[src/rtl/ds18b20_scratchpad_decoder.sv]
// ds18b20_scratchpad_decoder
//   Captures the 72-bit DS18B20 scratchpad when the 1-Wire controller finishes a
//   read, checks the Dallas CRC-8 bit-serially, and decodes the 12-bit
//   temperature into sign / BCD integer / BCD tenths for the display path.
//
//   state | meaning
//   ------+------------------------------------------------------------
//   IDLE  | waiting for a rising edge on i_convertion_done
//   CRC   | shifting frame bits 0..71 through the CRC-8, one per cycle
//   ABS   | magnitude/sign split, bus-error and CRC verdict registered
//   BCD   | 7-step double-dabble of the integer part
//   DONE  | o_valid strobe; result registers already hold the new frame
//
// Ports
//   i_clk, i_rst_n     clock, async active-low reset
//   i_convertion_done  read-complete level from the 1-Wire controller
//   i_ram_9byte        scratchpad, byte0 in [7:0], sampled on capture only
//   o_busy             capture cycle through the o_valid cycle
//   o_valid            one-cycle result strobe
//   o_crc_ok           last frame CRC good and no bus error
//   o_bus_error        last frame all-0 or all-1
//   o_por_value        last accepted temperature equals POR_RAW
//   o_temp_raw         last accepted raw temperature (1/16 C, 2's complement)
//   o_sign             1 = negative
//   o_bcd_int          |T| integer part, {hundreds,tens,units}
//   o_bcd_frac         tenths digit, truncated
module ds18b20_scratchpad_decoder #(
  parameter bit          CHECK_CRC = 1'b1,
  parameter logic [7:0]  CRC_POLY  = 8'h8C,
  parameter logic [15:0] POR_RAW   = 16'h0550
) (
  input  logic        i_clk,
  input  logic        i_rst_n,
  input  logic        i_convertion_done,
  input  logic [71:0] i_ram_9byte,
  output logic        o_busy,
  output logic        o_valid,
  output logic        o_crc_ok,
  output logic        o_bus_error,
  output logic        o_por_value,
  output logic [15:0] o_temp_raw,
  output logic        o_sign,
  output logic [11:0] o_bcd_int,
  output logic [3:0]  o_bcd_frac
);

  typedef enum logic [2:0] {
    ST_IDLE,
    ST_CRC,
    ST_ABS,
    ST_BCD,
    ST_DONE
  } state_t;

  state_t      state_q, state_d;
  logic        done_q;
  logic        start;
  logic [71:0] frame_q;
  logic [6:0]  bit_cnt_q;
  logic [2:0]  bcd_cnt_q;
  logic [7:0]  crc_q;
  logic [7:0]  crc_next;
  logic        crc_fb;
  logic [10:0] mag;
  logic [3:0]  frac_q;
  logic        bus_err_q;
  logic        crc_ok_q;
  logic [18:0] dd_q;
  logic [18:0] dd_adj;
  logic [18:0] dd_step;
  logic [3:0]  frac_digit;
  logic        bus_err;

  // Gated by reset so o_busy reads 0 while reset is held, even with the
  // done level already high and the edge flop cleared.
  assign start   = i_rst_n & (state_q == ST_IDLE) & i_convertion_done & ~done_q;
  assign o_busy  = start | (state_q != ST_IDLE);
  assign o_valid = (state_q == ST_DONE);

  assign crc_fb   = crc_q[0] ^ frame_q[bit_cnt_q];
  assign crc_next = (crc_q >> 1) ^ (crc_fb ? CRC_POLY : 8'h00);

  // Only mag[10:4] and mag[3:0] are ever used, so the 16-bit negate is
  // carried out on the low 11 bits alone (identical result for those bits).
  assign mag     = frame_q[15] ? (~frame_q[10:0] + 11'd1) : frame_q[10:0];
  assign bus_err = (frame_q == 72'h0) | (frame_q == {72{1'b1}});

  assign frac_digit = 4'(({4'b0000, frac_q} * 8'd10) >> 4);

  // Double-dabble step: dd = {hundreds, tens, units, binary[6:0]}.
  always_comb begin
    dd_adj = dd_q;
    if (dd_adj[10:7]  >= 4'd5) dd_adj[10:7]  = dd_adj[10:7]  + 4'd3;
    if (dd_adj[14:11] >= 4'd5) dd_adj[14:11] = dd_adj[14:11] + 4'd3;
    if (dd_adj[18:15] >= 4'd5) dd_adj[18:15] = dd_adj[18:15] + 4'd3;
    dd_step = {dd_adj[17:0], 1'b0};
  end

  always_ff @(posedge i_clk or negedge i_rst_n) begin
    if (!i_rst_n) state_q <= ST_IDLE;
    else          state_q <= state_d;
  end

  always_comb begin
    state_d = state_q;
    case (state_q)
      ST_IDLE: if (start) state_d = ST_CRC;
      ST_CRC:  if (bit_cnt_q == 7'd71) state_d = ST_ABS;
      ST_ABS:  state_d = ST_BCD;
      ST_BCD:  if (bcd_cnt_q == 3'd6) state_d = ST_DONE;
      ST_DONE: state_d = ST_IDLE;
      default: state_d = ST_IDLE;
    endcase
  end

  always_ff @(posedge i_clk or negedge i_rst_n) begin
    if (!i_rst_n) begin
      done_q      <= 1'b0;
      frame_q     <= '0;
      bit_cnt_q   <= '0;
      bcd_cnt_q   <= '0;
      crc_q       <= '0;
      frac_q      <= '0;
      bus_err_q   <= 1'b0;
      crc_ok_q    <= 1'b0;
      dd_q        <= '0;
      o_crc_ok    <= 1'b0;
      o_bus_error <= 1'b0;
      o_por_value <= 1'b0;
      o_temp_raw  <= '0;
      o_sign      <= 1'b0;
      o_bcd_int   <= '0;
      o_bcd_frac  <= '0;
    end else begin
      done_q <= i_convertion_done;
      case (state_q)
        ST_IDLE: begin
          if (start) begin
            frame_q   <= i_ram_9byte;
            crc_q     <= 8'h00;
            bit_cnt_q <= 7'd0;
          end
        end
        ST_CRC: begin
          crc_q     <= crc_next;
          bit_cnt_q <= bit_cnt_q + 7'd1;
        end
        ST_ABS: begin
          frac_q    <= mag[3:0];
          bus_err_q <= bus_err;
          crc_ok_q  <= (crc_q == 8'h00) & ~bus_err;
          dd_q      <= {12'h000, mag[10:4]};
          bcd_cnt_q <= 3'd0;
        end
        ST_BCD: begin
          dd_q      <= dd_step;
          bcd_cnt_q <= bcd_cnt_q + 3'd1;
          // Results land on the edge into DONE so they are current with o_valid.
          if (bcd_cnt_q == 3'd6) begin
            o_crc_ok    <= crc_ok_q;
            o_bus_error <= bus_err_q;
            if (crc_ok_q || !CHECK_CRC) begin
              o_temp_raw  <= frame_q[15:0];
              o_sign      <= frame_q[15];
              o_bcd_int   <= dd_step[18:7];
              o_bcd_frac  <= frac_digit;
              o_por_value <= (frame_q[15:0] == POR_RAW);
            end
          end
        end
        default: ;
      endcase
    end
  end

endmodule

[config.mk]
export PLATFORM = asap7
export DESIGN_NAME = ds18b20_scratchpad_decoder
export DESIGN_NICKNAME = d
export VERILOG_FILES = /design/src/rtl/ds18b20_scratchpad_decoder.sv
export SDC_FILE = /design/constraint.sdc
export NUM_CORES = 1
export LEC_CHECK = 0
export BUFFER_PORTS_ARGS = -buffer_cell BUFx2_ASAP7_75t_R
export CORE_ASPECT_RATIO = 0.8
export CORE_MARGIN = 2
export CORE_UTILIZATION = 49
export CORNER = TC
export CTS_BUF_LIST = BUFx4_ASAP7_75t_R BUFx8_ASAP7_75t_R
export DETAILED_ROUTE_END_ITERATION = 10
export HOLD_SLACK_MARGIN = 15.0
export PLACE_DENSITY_LB_ADDON = 0.05
export SLEW_MARGIN = 20
export SYNTH_ARGS = -nofsm -noshare
export SYNTH_HDL_FRONTEND = slang
export SYNTH_SLANG_ARGS = --single-unit
[constraint.sdc]
# times in ps, capacitances in fF
create_clock -name i_clk -period 380 [get_ports i_clk]
set_input_delay 19 -clock i_clk [delete_from_list [all_inputs] [get_ports i_clk]]
set_output_delay 19 -clock i_clk [all_outputs]
set_load 10 [all_outputs]
[asap7_excerpts/config.mk]
# From asap7/config.mk (excerpt)
# A value set with ?= is a default, which the design's own settings replace.
export DONT_USE_CELLS          = *x1p*_ASAP7* *xp*_ASAP7*
export DONT_USE_CELLS          += SDF* ICG*
export PLACE_DENSITY ?= 0.60
export MIN_ROUTING_LAYER       ?= M2
export MIN_CLK_ROUTING_LAYER   ?= M4
export MAX_ROUTING_LAYER       ?= M7
[asap7_excerpts/tech.lef]
# From asap7/lef/asap7_tech_1x_201209.lef (excerpt)
LAYER M1
  TYPE ROUTING ;
  DIRECTION VERTICAL ;
  PITCH 0.036 ;
  WIDTH 0.018 ;
END M1
LAYER M2
  TYPE ROUTING ;
  DIRECTION HORIZONTAL ;
  WIDTH 0.018 ;
  PITCH 0.045 0.036 ;
END M2
LAYER M3
  TYPE ROUTING ;
  DIRECTION VERTICAL ;
  PITCH 0.036 ;
  WIDTH 0.018 ;
END M3
LAYER M4
  TYPE ROUTING ;
  DIRECTION HORIZONTAL ;
  PITCH 0.048 ;
  WIDTH 0.024 ;
END M4
LAYER M5
  TYPE ROUTING ;
  DIRECTION VERTICAL ;
  PITCH 0.048 ;
  WIDTH 0.024 ;
END M5
LAYER M6
  TYPE ROUTING ;
  DIRECTION HORIZONTAL ;
  PITCH 0.064 ;
  WIDTH 0.032 ;
END M6
LAYER M7
  TYPE ROUTING ;
  DIRECTION VERTICAL ;
  PITCH 0.064 ;
  WIDTH 0.032 ;
  TYPE ROUTING ;
  DIRECTION VERTICAL ;
END M7
# From asap7/lef/asap7sc7p5t_28_R_1x_220121a.lef (excerpt)
SITE asap7sc7p5t
  CLASS CORE ;
  SIZE 0.054 BY 0.270 ;
END asap7sc7p5t
[asap7_excerpts/setRC.tcl]
# From asap7/setRC.tcl (excerpt)
# Resistance in kohm and capacitance in fF, per um of wire. Final timing uses extracted values instead.
set_layer_rc -layer M2 -resistance 4.62311E-02 -capacitance 1.84542E-01
set_layer_rc -layer M3 -resistance 3.63251E-02 -capacitance 1.53955E-01
set_layer_rc -layer M4 -resistance 2.03083E-02 -capacitance 1.89434E-01
set_layer_rc -layer M5 -resistance 1.93005E-02 -capacitance 1.71593E-01
set_layer_rc -layer M6 -resistance 1.18619E-02 -capacitance 1.76146E-01
set_layer_rc -layer M7 -resistance 1.25311E-02 -capacitance 1.47030E-01
set_wire_rc -signal -resistance 3.23151E-02 -capacitance 1.73323E-01
set_wire_rc -clock -resistance 5.13971E-02 -capacitance 1.44549E-01
[asap7_excerpts/cells.lib]
/* Excerpt of the cell library that the flow read, with its values unchanged. It holds, for a
   selection of cell families, the type with the most instances after synthesis (run 1). Some cells
   of the worst setup path after layout (run 1) are included. Delay tables are given for some arcs
   of that path. The other tables are samples, cut to their first index points. Units and nominal
   conditions, the same in each file, are given once. Everything else is left out. */
/* asap7/lib/NLDM/asap7sc7p5t_AO_RVT_TT_nldm_211120.lib.gz */
library (asap7sc7p5t_AO_RVT_TT_nldm_211120) {
  delay_model : table_lookup;
  capacitive_load_unit (1,ff);
  leakage_power_unit : "1pW";
  time_unit : "1ps";
  voltage_unit : "1V";
  input_threshold_pct_fall : 50;
  input_threshold_pct_rise : 50;
  nom_temperature : 25;
  nom_voltage : 0.7;
  output_threshold_pct_fall : 50;
  output_threshold_pct_rise : 50;
  slew_lower_threshold_pct_fall : 10;
  slew_lower_threshold_pct_rise : 10;
  slew_upper_threshold_pct_fall : 90;
  slew_upper_threshold_pct_rise : 90;
  operating_conditions (PVT_0P7V_25C) {
    process : 1;
    temperature : 25;
    voltage : 0.7;
  }
  power_lut_template (power_template_7x7_x1) {
    variable_1 : input_transition_time;
    variable_2 : total_output_net_capacitance;
  }
  cell (AO21x1_ASAP7_75t_R) {
    area : 0.08748;
    leakage_power () {
      value : 121.333;
    }
    pin (Y) {
      direction : output;
      function : "(A1 * A2) + (B)";
      internal_power () {
        related_pin : "B";
        when : "(!A1 * !A2)";
        rise_power (power_template_7x7_x1) {
          index_1 ("5, 10");
          index_2 ("0.72, 1.44, 2.88");
          values ( \
            "0.101072, 0.105126, 0.108445", \
            "0.096912, 0.100737, 0.104178" \
          );
        }
      }
    }
    pin (A1) {
      direction : input;
      capacitance : 0.556025;
    }
    pin (A2) {
      direction : input;
      capacitance : 0.57002;
    }
    pin (B) {
      direction : input;
      capacitance : 0.570737;
    }
  }
}
/* asap7/lib/NLDM/asap7sc7p5t_INVBUF_RVT_TT_nldm_220122.lib.gz */
library (asap7sc7p5t_INVBUF_RVT_TT_nldm_211120) {
  cell (INVx1_ASAP7_75t_R) {
    area : 0.04374;
    leakage_power () {
      value : 51.1588;
    }
    pin (Y) {
      direction : output;
      function : "!A";
    }
    pin (A) {
      direction : input;
      capacitance : 0.619928;
    }
  }
}
/* asap7/lib/NLDM/asap7sc7p5t_SEQ_RVT_TT_nldm_220123.lib */
library (asap7sc7p5t_SEQ_RVT_TT_nldm_220123) {
  power_lut_template (passive_power_template_7x1) {
    variable_1 : input_transition_time;
  }
  cell (DFFASRHQNx1_ASAP7_75t_R) {
    area : 0.37908;
    leakage_power () {
      value : 288.555;
    }
    pin (QN) {
      direction : output;
      function : "IQN";
    }
    pin (CLK) {
      direction : input;
      capacitance : 0.462899;
      internal_power () {
        when : "(!D * !RESETN * !SETN * !QN)";
        rise_power (passive_power_template_7x1) {
          index_1 ("5, 10, 20");
          values ( \
            "0.267014, 0.264108, 0.259228" \
          );
        }
      }
    }
    pin (D) {
      direction : input;
      capacitance : 0.561679;
    }
    pin (RESETN) {
      direction : input;
      capacitance : 0.73979;
    }
    pin (SETN) {
      direction : input;
      capacitance : 1.07945;
    }
    ff (IQN,IQNN) {
      clear : "!SETN";
      clocked_on : "CLK";
      next_state : "!D";
      preset : "!RESETN";
    }
  }
}
/* asap7/lib/NLDM/asap7sc7p5t_SIMPLE_RVT_TT_nldm_211120.lib.gz */
library (asap7sc7p5t_SIMPLE_RVT_TT_nldm_211120) {
  lu_table_template (delay_template_7x7_x1) {
    variable_1 : input_net_transition;
    variable_2 : total_output_net_capacitance;
  }
  cell (NAND2x1_ASAP7_75t_R) {
    area : 0.08748;
    pin (Y) {
      direction : output;
      function : "(!A) + (!B)";
      timing () {
        related_pin : "A";
        timing_sense : negative_unate;
        timing_type : combinational;
        cell_fall (delay_template_7x7_x1) {
          index_1 ("5, 10, 20, 40, 80, 160, 320");
          index_2 ("0.72, 1.44, 2.88, 5.76, 11.52, 23.04, 46.08");
          values ( \
            "7.47976, 9.5856, 13.7298, 21.9732, 38.4309, 71.3278, 137.124", \
            "8.81233, 10.9406, 15.108, 23.3538, 39.8414, 72.7334, 138.525", \
            "10.6367, 13.1409, 17.5877, 25.8649, 42.3261, 75.2554, 141.041", \
            "13.2224, 16.3091, 21.5071, 30.6774, 47.2905, 80.2345, 145.816", \
            "16.2852, 20.5129, 27.1652, 38.1793, 56.6533, 89.7456, 155.222", \
            "19.0939, 25.0875, 34.4201, 48.9438, 71.4605, 108.493, 174.931", \
            "19.7212, 28.5903, 42.0332, 62.3251, 92.2146, 137.981, 212.166" \
          );
        }
      }
    }
    pin (A) {
      direction : input;
      capacitance : 0.990183;
    }
    pin (B) {
      direction : input;
      capacitance : 0.990331;
    }
  }
  cell (OR4x1_ASAP7_75t_R) {
    area : 0.10206;
    pin (Y) {
      direction : output;
      function : "(A) + (B) + (C) + (D)";
      timing () {
        related_pin : "C";
        timing_sense : positive_unate;
        timing_type : combinational;
        cell_fall (delay_template_7x7_x1) {
          index_1 ("5, 10, 20, 40, 80, 160, 320");
          index_2 ("0.72, 1.44, 2.88, 5.76, 11.52, 23.04, 46.08");
          values ( \
            "35.9731, 40.037, 46.6531, 57.6871, 77.3839, 115.103, 189.812", \
            "37.0221, 41.0928, 47.6996, 58.7343, 78.4318, 116.153, 190.878", \
            "39.0437, 43.1296, 49.7185, 60.7637, 80.4681, 118.192, 192.902", \
            "42.902, 46.9748, 53.553, 64.5761, 84.3151, 121.999, 196.723", \
            "48.9047, 53.1594, 59.9944, 71.2785, 91.1183, 128.847, 203.599", \
            "57.799, 62.252, 69.3914, 80.9664, 101.113, 139.253, 214.079", \
            "72.4638, 77.395, 85.0351, 97.0847, 117.632, 155.857, 231.049" \
          );
        }
      }
    }
    pin (A) {
      direction : input;
      capacitance : 0.596175;
    }
    pin (B) {
      direction : input;
      capacitance : 0.551855;
    }
    pin (C) {
      direction : input;
      capacitance : 0.547777;
    }
    pin (D) {
      direction : input;
      capacitance : 0.567232;
    }
  }
}
Word level (Yosys, flattened, before mapping)
Cells that the tools add are included.

operators by class
  magnitude comparators = 4
  bitwise logic cells = 11
  equal/unequal tests = 11
  $mul = 1
  reduce and logical (&&, ||, !) cells = 11
  $add $sub $neg = 6
  muxes and demuxes = 17

operators by type and width
  operator               count
  $eq 72x72->1 const B   1
  $logic_not 72->1       1
  $pmux 19 s2            1
  $eq 16x11->1 const B   1
  $mux 8                 2
  $pmux 8 s2             1
  $pmux 7 s2             1
  $ge 4x3->1 const B     3
  $mux 3                 4
  $pmux 3 s4             1
  $add 11x1->11 const B  1
  $mux 11                1
  $not 11->11            1
  $add 4x2->4 const B    2
  $logic_not 8->1        1
  $lt 7x8->1 const B     1
  $mux 4                 2
  $xor 7x8->8            1
  $add 7x1->7 const B    1
  $bmux 1 s7             1
  $eq 7x7->1 const B     1
  $mul 4x3->7 const B    1
  $mux 7                 1
  $eq 3x2->1 const B     2
  other kinds (16)       28

storage, ports and cells
  logic and storage cells = 78
  bits in registers = 155

Logic depth before layout (Yosys ltp)
Gate-level depths: netlist (run 1).

  depth after elaboration = 6
  gate-level depth with buffers = 11

Worst setup path before layout (run 1)
Ideal clock, no wire load.

  kind = register to register
  from = register bit_cnt_q[0]
  to = register crc_q[7]
  buffers on the path = 2
  library setup time = 28.6 ps
  stages on the path, launching flop included = 10
  setup slack = 11.3 ps
  clock period less this slack = 368.7 ps
  data arrival time = 340.1 ps
  cell sequence = DFFASRHQNx1 BUFx12f BUFx12f OA211x2 OR3x1 AO21x1 AO33x2 AO221x2 XOR2x2 OAI21x1

between the ends
  word-level cells in the longest chain between the ends = 6

ends and longest elaborated chain
  element                       RTL line  text
  start, declared               59        logic [6:0] bit_cnt_q;
  start signal, assigned        146       bit_cnt_q <= bit_cnt_q + 7'd1;
  $bmux 1 s7                    80        assign crc_fb = crc_q[0] ^ frame_q[bit_cnt_q];
  $mux 1 (not written as such)  80
  $xor 1x1->1                   80
  $mux 8                        81        assign crc_next = (crc_q >> 1) ^ (crc_fb ? CRC_POLY : 8'h00);
  $xor 7x8->8                   81
  $pmux 8 s2                    136       case (state_q)
  end signal, assigned          145       crc_q <= crc_next;
  end, declared                 61        logic [7:0] crc_q;

No other way between the ends. The select of a mux whose other input is x is not followed.
A chain may end at the register's enable or synchronous reset.

Worst setup path after layout (run 1)
  from = register bit_cnt_q[1]
  to = register crc_q[7]

The elaborated chain is that of the path after synthesis.

Cells and area after synthesis (run 1), for the excerpt's cell types
cells by type
  cell              count  total area (um^2)
  DFFASRHQNx1       154    58.378
  AO21x1            121    10.585
  INVx1             94     4.112
  NAND2x1           60     5.249
  OR4x1             17     1.735
  other types (34)  427    43.084
  all cells         873    123.143

Cell delays on the worst setup path of the routed design (run 1)
Loads are pin plus wire capacitance. Wire resistance can move a delay away from a plain table lookup.

launch
  kind = register to register
  launch clock arrival = 81.5 ps

arcs
  cell         timing arc  transitions   input wire delay (ps)  input slew (ps)  load (fF)  arc delay (ps)
  DFFASRHQNx1  CLK to QN   rise to rise  0.0                    20.1             3.24       71.8
  BUFx6f       A to Y      rise to rise  0.3                    43.0             20.03      35.8
  NAND2x1      A to Y      rise to fall  5.6                    40.5             0.47       12.2
  OA211x2      C to Y      fall to fall  0.0                    14.6             0.62       37.9
  AO221x1      C to Y      fall to fall  0.1                    12.6             0.71       31.2
  OA211x2      A1 to Y     fall to fall  0.1                    12.0             0.70       31.3
  OR4x1        C to Y      fall to fall  0.1                    12.9             0.84       38.2
  AO221x2      A1 to Y     fall to fall  0.1                    14.7             4.31       44.8
  XOR2x2       B to Y      fall to fall  0.3                    25.5             1.14       30.8
  OAI21x1      A2 to Y     fall to rise  0.1                    11.7             0.63       11.7

end of the path
  data arrival time = 434.1 ps
  data required time = 440.4 ps
  setup slack = 6.3 ps

==> reports/qor.yml, run 1 <==
run_status:
  status: "complete, no violations"
synth:
  synth-adder-area-share_pct: 0.107
  yosysSeqAreaShare_pct: 47.4
  yosys.area.top_type_share_pct: 47.4
  netlist.top_cell.by_area: "DFFASRHQNx1"
  synth.most_common_cell: "DFFASRHQNx1"
  ys_ff_latch: 154
  ys_types: 39
  postSynthCellCount: 873
  ys.flop_type: "DFFASRHQNx1"
  synthXorXnorAreaFrac_pct: 2.24
  synth-simple-area-share_pct: 21.3
  synth_compound_area_share_pct: 21.5
  synth-async-reset-ratio_pct: 100
  ys_top_cells_by_area: "DFFASRHQNx1, AO21x1, NOR2x1"
  syn_area_um2: 123
  synth_commonest_cells: "DFFASRHQNx1, AO21x1, INVx1, NOR2x1, NAND2x1"
  synth_comb_area_leader: "compound AO/OA/AOI/OAI gates"
  yosys_warnings: 1
  synth_area_per_cell_um2: 0.141
grt:
  grt_pass1_vias: 9315
  grt_pass1_wl_um: 4870
  grt_overflow_total: 0
  grt_max_degree: 81
  grt_usage_pct: 9.51
drt:
  vias_per_cell: 6.87
  ant_nets: 0
  wire_per_inst_um: 2.10
  wl_um: 3270
  vias: 10700
  dr.pass1.iters: 4
  wl_m2_um: 1230
  drc_errors: 0
  wl_m4_um: 419
  wl_m3_um: 1530
  drt_iter0_markers: 350
clock_network:
  clockRootBuffer: "BUFx4"
  clock_latency_ps: 82
  clk_transition_reported_paths_ps: 20
  cts_tree: "built"
  numCtsBuffers: 17
  numClockSinks: 154
  cts_setup_buffers: 0
  clk_path_buf_depth: 2
  cts-htree-levels: 4
place:
  hpwl_um: 2140
  portBuffers: 112
  place_congestion: 0.570
setup_path:
  cp.arrival_ps: 434
  slowest_delay_ps: 72
  path_buf_inv: 1
  cpMaxStageDelayCell: "DFFASRHQNx1"
  cp.required_ps: 440
  cp_max_fo: 27
  crit_start: "bit_cnt_q[1]"
  crit_path_cell_trace: "BUFx6f -> NAND2x1 -> OA211x2 -> AO221x1 -> OA211x2 -> OR4x1 -> AO221x2 -> XOR2x2 -> OAI21x1"
  r2r_cells: 9
  worstSetupPathType: "reg2reg"
  startpoint_type: "flip-flop"
  cp_top_family: "compound AO/OA/AOI/OAI gates"
  reg2reg_setup_slack_ps: 6
  end_kind: "flip-flop"
  timing.rr.start: "bit_cnt_q[1]"
  worstSetupPathDepth: 9
  cp-endpoint: "crc_q[7]"
  r2r_end: "crc_q[7]"
  worst_path_most_repeated_cell: "OA211x2"
layout:
  fill_cells: 1235
  diodes: 0
  drive_above_1_share_pct: 41.9
  area_growth_pct: 35.7
  nNetsFinal: 1516
floorplanning:
  pin_count: 113
  row_count: 51
  die_h_um: 18.2
  initial_core_util_pct: 50.6
  dieArea_um2: 395
  die_w_um: 21.7
  core_area_um2: 243
sta:
  fin_setup_tns_ps: 0
  hold_slack_ps: 18.4
  setup_viol: 0
  tightestPinTransition_ps: 189
  rsz0062_at_grt: "true"
  hold_viol: 0
  max_slew_margin_pct: 40.8
  max_freq_mhz: 2680
  period_needed_ps: 374
  finalCritPeriodShare_pct: 98.3
  fin_skew_ps: 5.78
  drv_slew: 0
hold_path:
  hp-class: "in2async"
power_and_ir_drop:
  peakVddDrop_uv: 4500
  power.total_mw: 2.71
  p_leak_nw: 120
  power_density_nw_per_um2: 16200
flow_run:
  drv_cap: 0
==> per-layer routing <==
layer / vias to the layer above / share of wire (%) / global-route usage, %
M1: 3958 / - / -
M2: 5802 / 38 / 22.7
M3: 843 / 47 / 17.8
M4: 86 / 13 / 4.06
M5: 0 / 2.6 / 2.16
M6: 0 / 0 / 0
M7: - / 0 / 0
==> where the power goes <==
group / switching [mW] / internal [mW]
Sequential: 0.241 / 0.689
Combinational: 0.661 / 0.743
Clock: 0.209 / 0.168
==> worst min path at each step <==
stage                           start      endpoint  slack (ps)  depth (start not counted)
global route                  i_rst_n        done_q          16                          5
finish                        i_rst_n        done_q          18                          5
CTS                   i_ram_9byte[20]   frame_q[20]           4                          5
floorplan                     i_rst_n  bcd_cnt_q[0]          -2                          0
global placement    i_convertion_done        done_q          28                          1
detailed placement  i_convertion_done        done_q          28                          1
==> flip-flops by register name, summed over array words and instances, names as in the netlist <==
register / cells
bcd_cnt_q: 3
bit_cnt_q: 7
bus_err_q: 1
crc_ok_q: 1
crc_q: 8
dd_q: 19
done_q: 1
frac_q: 4
frame_q: 72
o_bcd_frac: 4
o_bcd_int: 12
o_bus_error: 1
o_crc_ok: 1
o_por_value: 1
o_temp_raw: 16
state_q: 3
==> cell usage in the layout, fill, tap and decap left out, types with 3 or more instances in the layout <==
master       synthesis  layout
OR4x1               17      17
OA211x2             34      34
BUFx3                4      39
NAND2x1             60      60
DFFASRHQNx1        154     154
AO221x1              3       3
AO22x1               4       4
INVx1               94      94
AO21x1             121     121
NOR2x1              87      87
XNOR2x2             11      11
AND3x1              20      20
OAI22x1              5       5
AND4x1              17      17
BUFx2               51     408
AND2x2              22      22
OR2x2                6       6
BUFx6f               2       6
XOR2x2               4       4
TIEHIx1              1     154
INVx4                0       5
AOI21x1             13      13
OR5x1                6       6
AND5x1               8       8
BUFx8                0      16
OAI21x1             25      25
OA21x2              36      36
INVx5                0       4
OR3x1               44      44
AO32x1               6       6
==> metrics by stage <==
step	worst slack, ps	cells	instance area [µm²]	utilization, %
after CTS	8.27	1510	164	67.3
after global routing	-0.356	1556	167	68.7
after global placement	6.90	1226	140	57.8
after detailed placement	7.02	1226	140	57.8
final	6.34	1556	167	68.7
after floorplan	11.3	1026	130	-
==> worst reg2reg max path: stages, from the launching register on <==
cell and delay (ps):
DFFASRHQNx1 72, BUFx6f 36, NAND2x1 18, OA211x2 38, AO221x1 31, OA211x2 31
OR4x1 38, AO221x2 45, XOR2x2 31, OAI21x1 12
==> repair_timing <==
item / 4_1_cts / 5_1_grt
gates resized for setup: 0 / 5
hold buffers: 252 / 45
endpoints found under the setup margin: 0 / 3
endpoints found under the hold margin: 170 / 45
==> cells by family after synthesis <==
| kind of cell | Yosys count |
|---|---|
| adder cells (fa/ha/maj) | 1 |
| AO/OA/AOI/OAI | 256 |
| XOR/XNOR | 17 |
| AND/OR/NAND/NOR | 288 |
| flip-flops | 154 |
| buffers and inverters | 156 |
| other | 1 |
==> layout make-up <==
| cell class | instances | area, µm² | share of cell area (%) |
|---|---|---|---|
| inverters | 96 | 4.26 | 2.55 |
| well taps | 102 | 2.97 | 1.78 |
| repair buffers | 456 | 34.5 | 20.6 |
| multi-input cells | 562 | 55.5 | 33.2 |
| clock buffers | 17 | 2.90 | 1.74 |
| tie cells | 154 | 6.74 | 4.03 |
| flip-flops and latches | 154 | 58.4 | 34.9 |
| clock inverters | 15 | 1.87 | 1.12 |
Power figures use the tool's default switching activity.
==> run 2: changes to the inputs <==
--- a/config.mk
+++ b/config.mk
@@ -14,6 +14,7 @@
 export DETAILED_ROUTE_END_ITERATION = 10
 export HOLD_SLACK_MARGIN = 15.0
 export PLACE_DENSITY_LB_ADDON = 0.05
+export REMOVE_ABC_BUFFERS = 1
 export SLEW_MARGIN = 20
 export SYNTH_ARGS = -nofsm -noshare
 export SYNTH_HDL_FRONTEND = slang
==> constraint.sdc (replaced) <==
# times in ps, capacitances in fF
create_clock -name i_clk -period 429 [get_ports i_clk]
set_input_delay 21.45 -clock i_clk [delete_from_list [all_inputs] [get_ports i_clk]]
set_output_delay 21.45 -clock i_clk [all_outputs]
set_load 10 [all_outputs]
==> run 2 against run 1 <==
Final area decreased by 1.6%. Total power decreased by 14%. Sequential power decreased by 8.4%. Global-route usage decreased by 0.062 points. Setup slack improved by 24 ps. Combinational power decreased by 16%. Critical path depth increased by 1. Via count decreased by 0.88%. Worst hold slack improved by 2.1 ps. Clock power decreased by 14%. Core utilization decreased by 1.1 points. Die area unchanged. Critical path type unchanged. Critical endpoint unchanged. Highest routed layer unchanged.
==> reports/qor.yml, run 2 (same netlist as run 1, synthesis figures left out) <==
run_status:
  status: "complete, no violations"
power_and_ir_drop:
  peakVddDrop_uv: 4140  # -8.1%
  power.total_mw: 2.34  # -14%
  p_int_mw: 1.39  # -13%
  p_leak_nw: 117  # -2.4%
  pwr-share-comb_pct: 49.8  # -2.0 points
  seqPwrFrac_pct: 36.4  # +2.1 points
  power_density_nw_per_um2: 14200  # -12%
  power_switching_uw: 955  # -14%
  p_clk_share_pct: 13.8  # about the same
  p_sw_share_pct: 40.8  # -0.18 points
layout:
  largest_reg_flops: 72  # unchanged
  final_common_cell: "BUFx2"
  fin_util_pct: 67.6  # -1.1 points
  multi_input_area_um2: 55.5  # unchanged
  nNetsFinal: 1494  # -1.5%
  largest-register: "frame_q"
  reg_top3: "frame_q: 72 flops, dd_q: 19 flops, o_temp_raw: 16 flops"
  final_cell_mix: "BUFx2, DFFASRHQNx1, TIEHIx1"
  register_area_um2: 58.4  # unchanged
  diodes: 0  # unchanged
  area_growth_pct: 33.5
  fill_cells: 1271  # +2.9%
  drive_above_1_share_pct: 41.0  # -0.93 points
drt:
  wl_m3_um: 1460  # -4.6%
  vias: 10600  # -0.88%
  wl_m2_um: 1280  # +3.6%
  dr.pass1.iters: 4  # unchanged
  ant_nets: 0  # unchanged
  wire_per_inst_um: 2.11  # +0.60%
  drc_errors: 0  # unchanged
  wl_um: 3240  # -0.89%
  vias_per_cell: 6.91  # +0.61%
  drt_iter0_markers: 363  # +3.7%
  wl_m4_um: 420  # +0.24%
setup_path:
  cp.arrival_ps: 458  # +24 ps
  end_kind: "flip-flop"
  cp.required_ps: 488  # +48 ps
  worstSetupPathType: "reg2reg"
  cp_max_fo: 41  # +52%
  startpoint_type: "flip-flop"
clock_network:
  clock_latency_ps: 84  # about the same
  numCtsBuffers: 17  # unchanged
  cts_tree: "built"
  clk_path_buf_depth: 2  # unchanged
  clockRootBuffer: "BUFx4"
  cts-htree-levels: 4  # unchanged
  numClockSinks: 154  # unchanged
  clk_transition_reported_paths_ps: 21  # about the same
grt:
  grt_usage_pct: 9.45  # -0.062 points
  grt_overflow_total: 0  # unchanged
  grt_pass1_wl_um: 4830  # -0.70%
  grt_pass1_vias: 8973  # -3.7%
  grt_max_degree: 86  # +6.2%
sta:
  fin_ws_ps: 30.0  # +23.7 ps
  hold_viol: 0  # unchanged
  max_slew_margin_pct: 47.6  # +6.8 points
  max_freq_mhz: 2510  # -6.3%
  drv_slew: 0  # unchanged
  setup_viol: 0  # unchanged
  finalCritPeriodShare_pct: 93.0  # -5.3 points
  fin_skew_ps: 8.08  # +2.30 ps
  tightestPinTransition_ps: 168  # -21.6 ps
  hold_slack_ps: 20.4  # +2.07 ps
  period_needed_ps: 399  # +25.3 ps
  rsz0062_at_grt: "false"
floorplanning:
  initial_core_util_pct: 50.6  # unchanged
  die_h_um: 18.2  # unchanged
  core_area_um2: 243  # unchanged
  row_count: 51  # unchanged
  die_w_um: 21.7  # unchanged
  dieArea_um2: 395  # unchanged
  pin_count: 113  # unchanged
place:
  hpwl_um: 2100  # -1.9%
  place_ws_ps: 36.0  # +28.9 ps
  portBuffers: 112  # unchanged
  place_congestion: 0.574  # +0.65%
hold_path:
  hp-class: "in2async"
flow_run:
  drv_cap: 0  # unchanged
run 2: cell count changes in the layout (fill, tap and decap cells not counted), moves of 2 or more:
cell,delta
INVx5,-3
BUFx3,-20
INVx3,+2
BUFx4,+2
INVx2,+3
INVx4,-4
run 2: cell type report:
cell class | instances | share of cell area, %
multi-input cells | 562 | 33.8
clock inverters | 11 | 0.541
tie cells | 154 | 4.10
well taps | 102 | 1.81
clock buffers | 20 | 2.00
repair buffers | 434 | 19.7
flip-flops and latches | 154 | 35.5
inverters | 96 | 2.57
run 2: per-layer routing:
metal | GRT usage [%] | part of all wire [%] | up-vias
M2 | 24.0 | 40 | 5809
M3 | 16.6 | 45 | 790
M4 | 4.09 | 13 | 85
M6 | 0 | 0 | 0
M7 | 0 | 0 | -
M1 | - | - | 3911
M5 | 1.78 | 2.4 | 0
run 2: power by group through the flow:
stage	registers [mW]	clock network [mW]	logic, mW
final	0.853	0.323	1.17
after global routing	0.862	0.338	1.22
after CTS	0.845	0.323	1.14
after detailed placement	0.853	0	1.00
after global placement	0.855	0	0.997
after floorplan	0.850	0	0.810
run 2: per-stage QoR:
step	TNS, ps	cell area [µm²]	cells
2_1_floorplan	-6264	125	966
3_3_place_gp	0	139	1205
3_5_place_dp	0	139	1205
4_1_cts	0	161	1484
5_1_grt	0	164	1533
6_report	0	164	1533
run 2: what timing repair did:
item / CTS / global route
setup buffers: 0 / 0
resized for setup: 0 / 0
hold endpoints to repair: 144 / 49
hold buffers: 248 / 49
run 2: worst paths after layout:
check                               endpoint  cells past startpoint            start  slack, ps
worst min-delay path             frame_q[43]                      5          i_rst_n         20
worst max register to register      crc_q[7]                     10     bit_cnt_q[0]         30
worst min register to register      crc_q[0]                      1         crc_q[1]         56
max in group asynchronous       bit_cnt_q[1]                      5          i_rst_n        339
min in group i_clk               frame_q[53]                      6  i_ram_9byte[53]         26
worst max-delay path                crc_q[7]                     10     bit_cnt_q[0]         30
run 2: worst max-delay path: stages (launching register included):
cell and delay, ps:
DFFASRHQNx1 59, BUFx6f 37, BUFx3 42, NAND2x1 12
OA211x2 36, OR3x1 29, AO21x1 23, AO33x2 38
AO221x2 45, XOR2x2 31, OAI21x1 12
==> run 3: changes to the inputs <==
--- a/config.mk
+++ b/config.mk
@@ -6,6 +6,7 @@
 export NUM_CORES = 1
 export LEC_CHECK = 0
 export BUFFER_PORTS_ARGS = -buffer_cell BUFx2_ASAP7_75t_R
+export CAP_MARGIN = 20
 export CORE_ASPECT_RATIO = 0.8
 export CORE_MARGIN = 2
 export CORE_UTILIZATION = 49
@@ -13,7 +14,7 @@
 export CTS_BUF_LIST = BUFx4_ASAP7_75t_R BUFx8_ASAP7_75t_R
 export DETAILED_ROUTE_END_ITERATION = 10
 export HOLD_SLACK_MARGIN = 15.0
-export PLACE_DENSITY_LB_ADDON = 0.05
+export PLACE_DENSITY_LB_ADDON = 0.2
 export REMOVE_ABC_BUFFERS = 1
 export SLEW_MARGIN = 20
 export SYNTH_ARGS = -nofsm -noshare
==> constraint.sdc (replaced) <==
# times in ps, capacitances in fF
create_clock -name i_clk -period 440 [get_ports i_clk]
set_input_delay 22 -clock i_clk [delete_from_list [all_inputs] [get_ports i_clk]]
set_output_delay 22 -clock i_clk [all_outputs]
set_load 10 [all_outputs]
==> run 3 against run 2 <==
Global-route usage down 0.15 points. Largest cell class unchanged. Sequential share of layout area about the same. Largest power group unchanged. Final area hardly changed. Worst hold slack lost 2.8 ps. Die area stayed put. Clock-buffer cell count shrank 3. Flip-flop and latch count is the same. Maximum frequency is 1.9% higher.
==> reports/qor.yml, run 3 (same netlist as run 1, synthesis figures left out) <==
run_status:
  status: "complete, no violations"
layout:
  largest-register: "frame_q"
  fin_util_pct: 67.6  # about the same
  fill_cells: 1223  # -3.8%
  final_common_cell: "BUFx2"
  register_area_um2: 58.4  # unchanged
  final_cell_mix: "BUFx2, DFFASRHQNx1, TIEHIx1"
  drive_above_1_share_pct: 40.7  # -0.29 points
  fin_area_um2: 164  # about the same
  largest_reg_flops: 72  # unchanged
  area_growth_pct: 33.4  # about the same
  nNetsFinal: 1486  # -0.54%
  reg_top3: "frame_q: 72 flops, dd_q: 19 flops, o_temp_raw: 16 flops"
  multi_input_area_um2: 55.5  # unchanged
  diodes: 0  # unchanged
clock_network:
  clock_latency_ps: 83  # about the same
  clk_path_buf_depth: 2  # unchanged
  clockRootBuffer: "BUFx4"
  cts-htree-levels: 4  # unchanged
  clk_transition_reported_paths_ps: 19  # -2 ps
  cts_setup_buffers: 0  # unchanged
  numClockSinks: 154  # unchanged
  numCtsBuffers: 17  # unchanged
  cts_tree: "built"
place:
  place_congestion: 0.562  # -2.1%
  hpwl_um: 2030  # -3.3%
  dpl-instance-area_um2: 138  # -0.44%
  portBuffers: 112  # unchanged
floorplanning:
  dieArea_um2: 395  # unchanged
  pin_count: 113  # unchanged
  die_w_um: 21.7  # unchanged
  initial_core_util_pct: 50.6  # unchanged
  core_area_um2: 243  # unchanged
  row_count: 51  # unchanged
  die_h_um: 18.2  # unchanged
setup_path:
  worstSetupPathType: "reg2reg"
  slowest_delay_ps: 60  # about the same
  cp.arrival_ps: 457  # about the same
  startpoint_type: "flip-flop"
  worst_path_most_repeated_cell: "OA211x2"
  cp.required_ps: 505  # +17 ps
  end_kind: "flip-flop"
  crit_path_cell_trace: "BUFx10 -> INVx2 -> OA211x2 -> OA211x2 -> AO221x1 -> OR4x1 -> AO221x2 -> XOR2x2 -> OAI21x1"
  cp_max_fo: 51  # +24%
  reg2reg_setup_slack_ps: 48  # +18 ps
  cpMaxStageDelayCell: "DFFASRHQNx1"
power_and_ir_drop:
  p_leak_nw: 117  # -0.64%
  power.total_mw: 2.28  # -2.6%
  power_density_nw_per_um2: 13900  # -2.5%
  peakVddDrop_uv: 3740  # -9.6%
drt:
  dr.pass1.iters: 4  # unchanged
  wl_um: 3150  # -2.7%
  ant_nets: 0  # unchanged
  drc_errors: 0  # unchanged
  vias: 10500  # -0.77%
  drt_iter0_markers: 331  # -8.8%
  vias_per_cell: 6.89  # -0.32%
  wire_per_inst_um: 2.06  # -2.3%
sta:
  fin_skew_ps: 6.07  # -2.01 ps
  setup_viol: 0  # unchanged
  tightestPinTransition_ps: 221  # +52.7 ps
  drv_slew: 0  # unchanged
  fin_setup_tns_ps: 0  # unchanged
  finalCritPeriodShare_pct: 89.0  # -4.0 points
  hold_viol: 0  # unchanged
  max_slew_margin_pct: 31.1  # -16 points
  period_needed_ps: 392  # -7.28 ps
  hold_slack_ps: 17.7  # -2.77 ps
  rsz0062_at_grt: "false"
  max_freq_mhz: 2550  # +1.9%
flow_run:
  drv_cap: 0  # unchanged
grt:
  grt_usage_pct: 9.30  # -0.15 points
  grt_pass1_vias: 9059  # +0.96%
  grt_max_degree: 70  # -19%
  grt_overflow_total: 0  # unchanged
  grt_pass1_wl_um: 4750  # -1.8%
hold_path:
  hp-class: "in2async"
[run 3: cell types whose count changed in the layout (fill, tap and decap cells not counted)]
cell          change
BUFx3             -5
BUFx6f            -4
INVx2             -2
INVx6             +2
INVx4             +2
BUFx10            +2
INVx5             +1
BUFx8             -1
BUFx2             -1
CKINVDCx5p33      +2
INVx3             -1
BUFx4             -2
[run 3: where the power goes]
part	total, mW	leakage (nW)	internal (mW)	switching (mW)
logic	1.12	85.9	0.596	0.529
registers	0.831	25.1	0.596	0.235
clock network	0.325	5.68	0.145	0.180
total	2.28	117	1.34	0.944
[run 3: layer usage]
metal  vias to the layer above  global-route usage (%)  wire length (µm)  share of wire, %
M4                          90                    3.39               404                13
M5                           0                    2.56                94               3.0
M1                        3897                       -                 -                 -
M2                        5702                    22.7              1180                37
M3                         824                    17.0              1470                47
M6                           0                       0                 0                 0
M7                           -                       0                 0                 0
[run 3: layout make-up]
cell class / count / area share, %
clock buffers: 17 / 1.77
inverters: 96 / 2.57
multi-input cells: 562 / 33.8
tie cells: 154 / 4.10
repair buffers: 426 / 19.3
flip-flops and latches: 154 / 35.5
clock inverters: 15 / 1.13
well taps: 102 / 1.81
[run 3: repair_timing]
item                                   4_1_cts  5_1_grt
hold buffers                               247       49
endpoints found under the hold margin      103       49
resized for setup                            0        0
[run 3: per-stage QoR]
stage	instances	setup slack, ps
floorplan	966	-141
global placement	1198	55.4
detailed placement	1198	51.7
CTS	1477	57.5
global route	1526	42.1
finish	1526	48.3
[run 3: final timing paths]
check,startpoint,to,depth (start not counted)
worst max register to register,bit_cnt_q[0],crc_q[7],9
max in group asynchronous,i_rst_n,frame_q[24],4
worst min-delay path,i_rst_n,frame_q[56],4
worst min register to register,o_bcd_int[9],o_bcd_int[9],1
min in group i_clk,i_ram_9byte[44],frame_q[44],6
worst max-delay path,bit_cnt_q[0],crc_q[7],9
[run 3: worst max-delay path, delay by kind of cell, from the launching register on]
family,cells,cell delay [ps]
XOR/XNOR,1,31
AO/OA/AOI/OAI,5,166
buffers and inverters,2,65
flip-flops,1,60
AND/OR/NAND/NOR,1,39
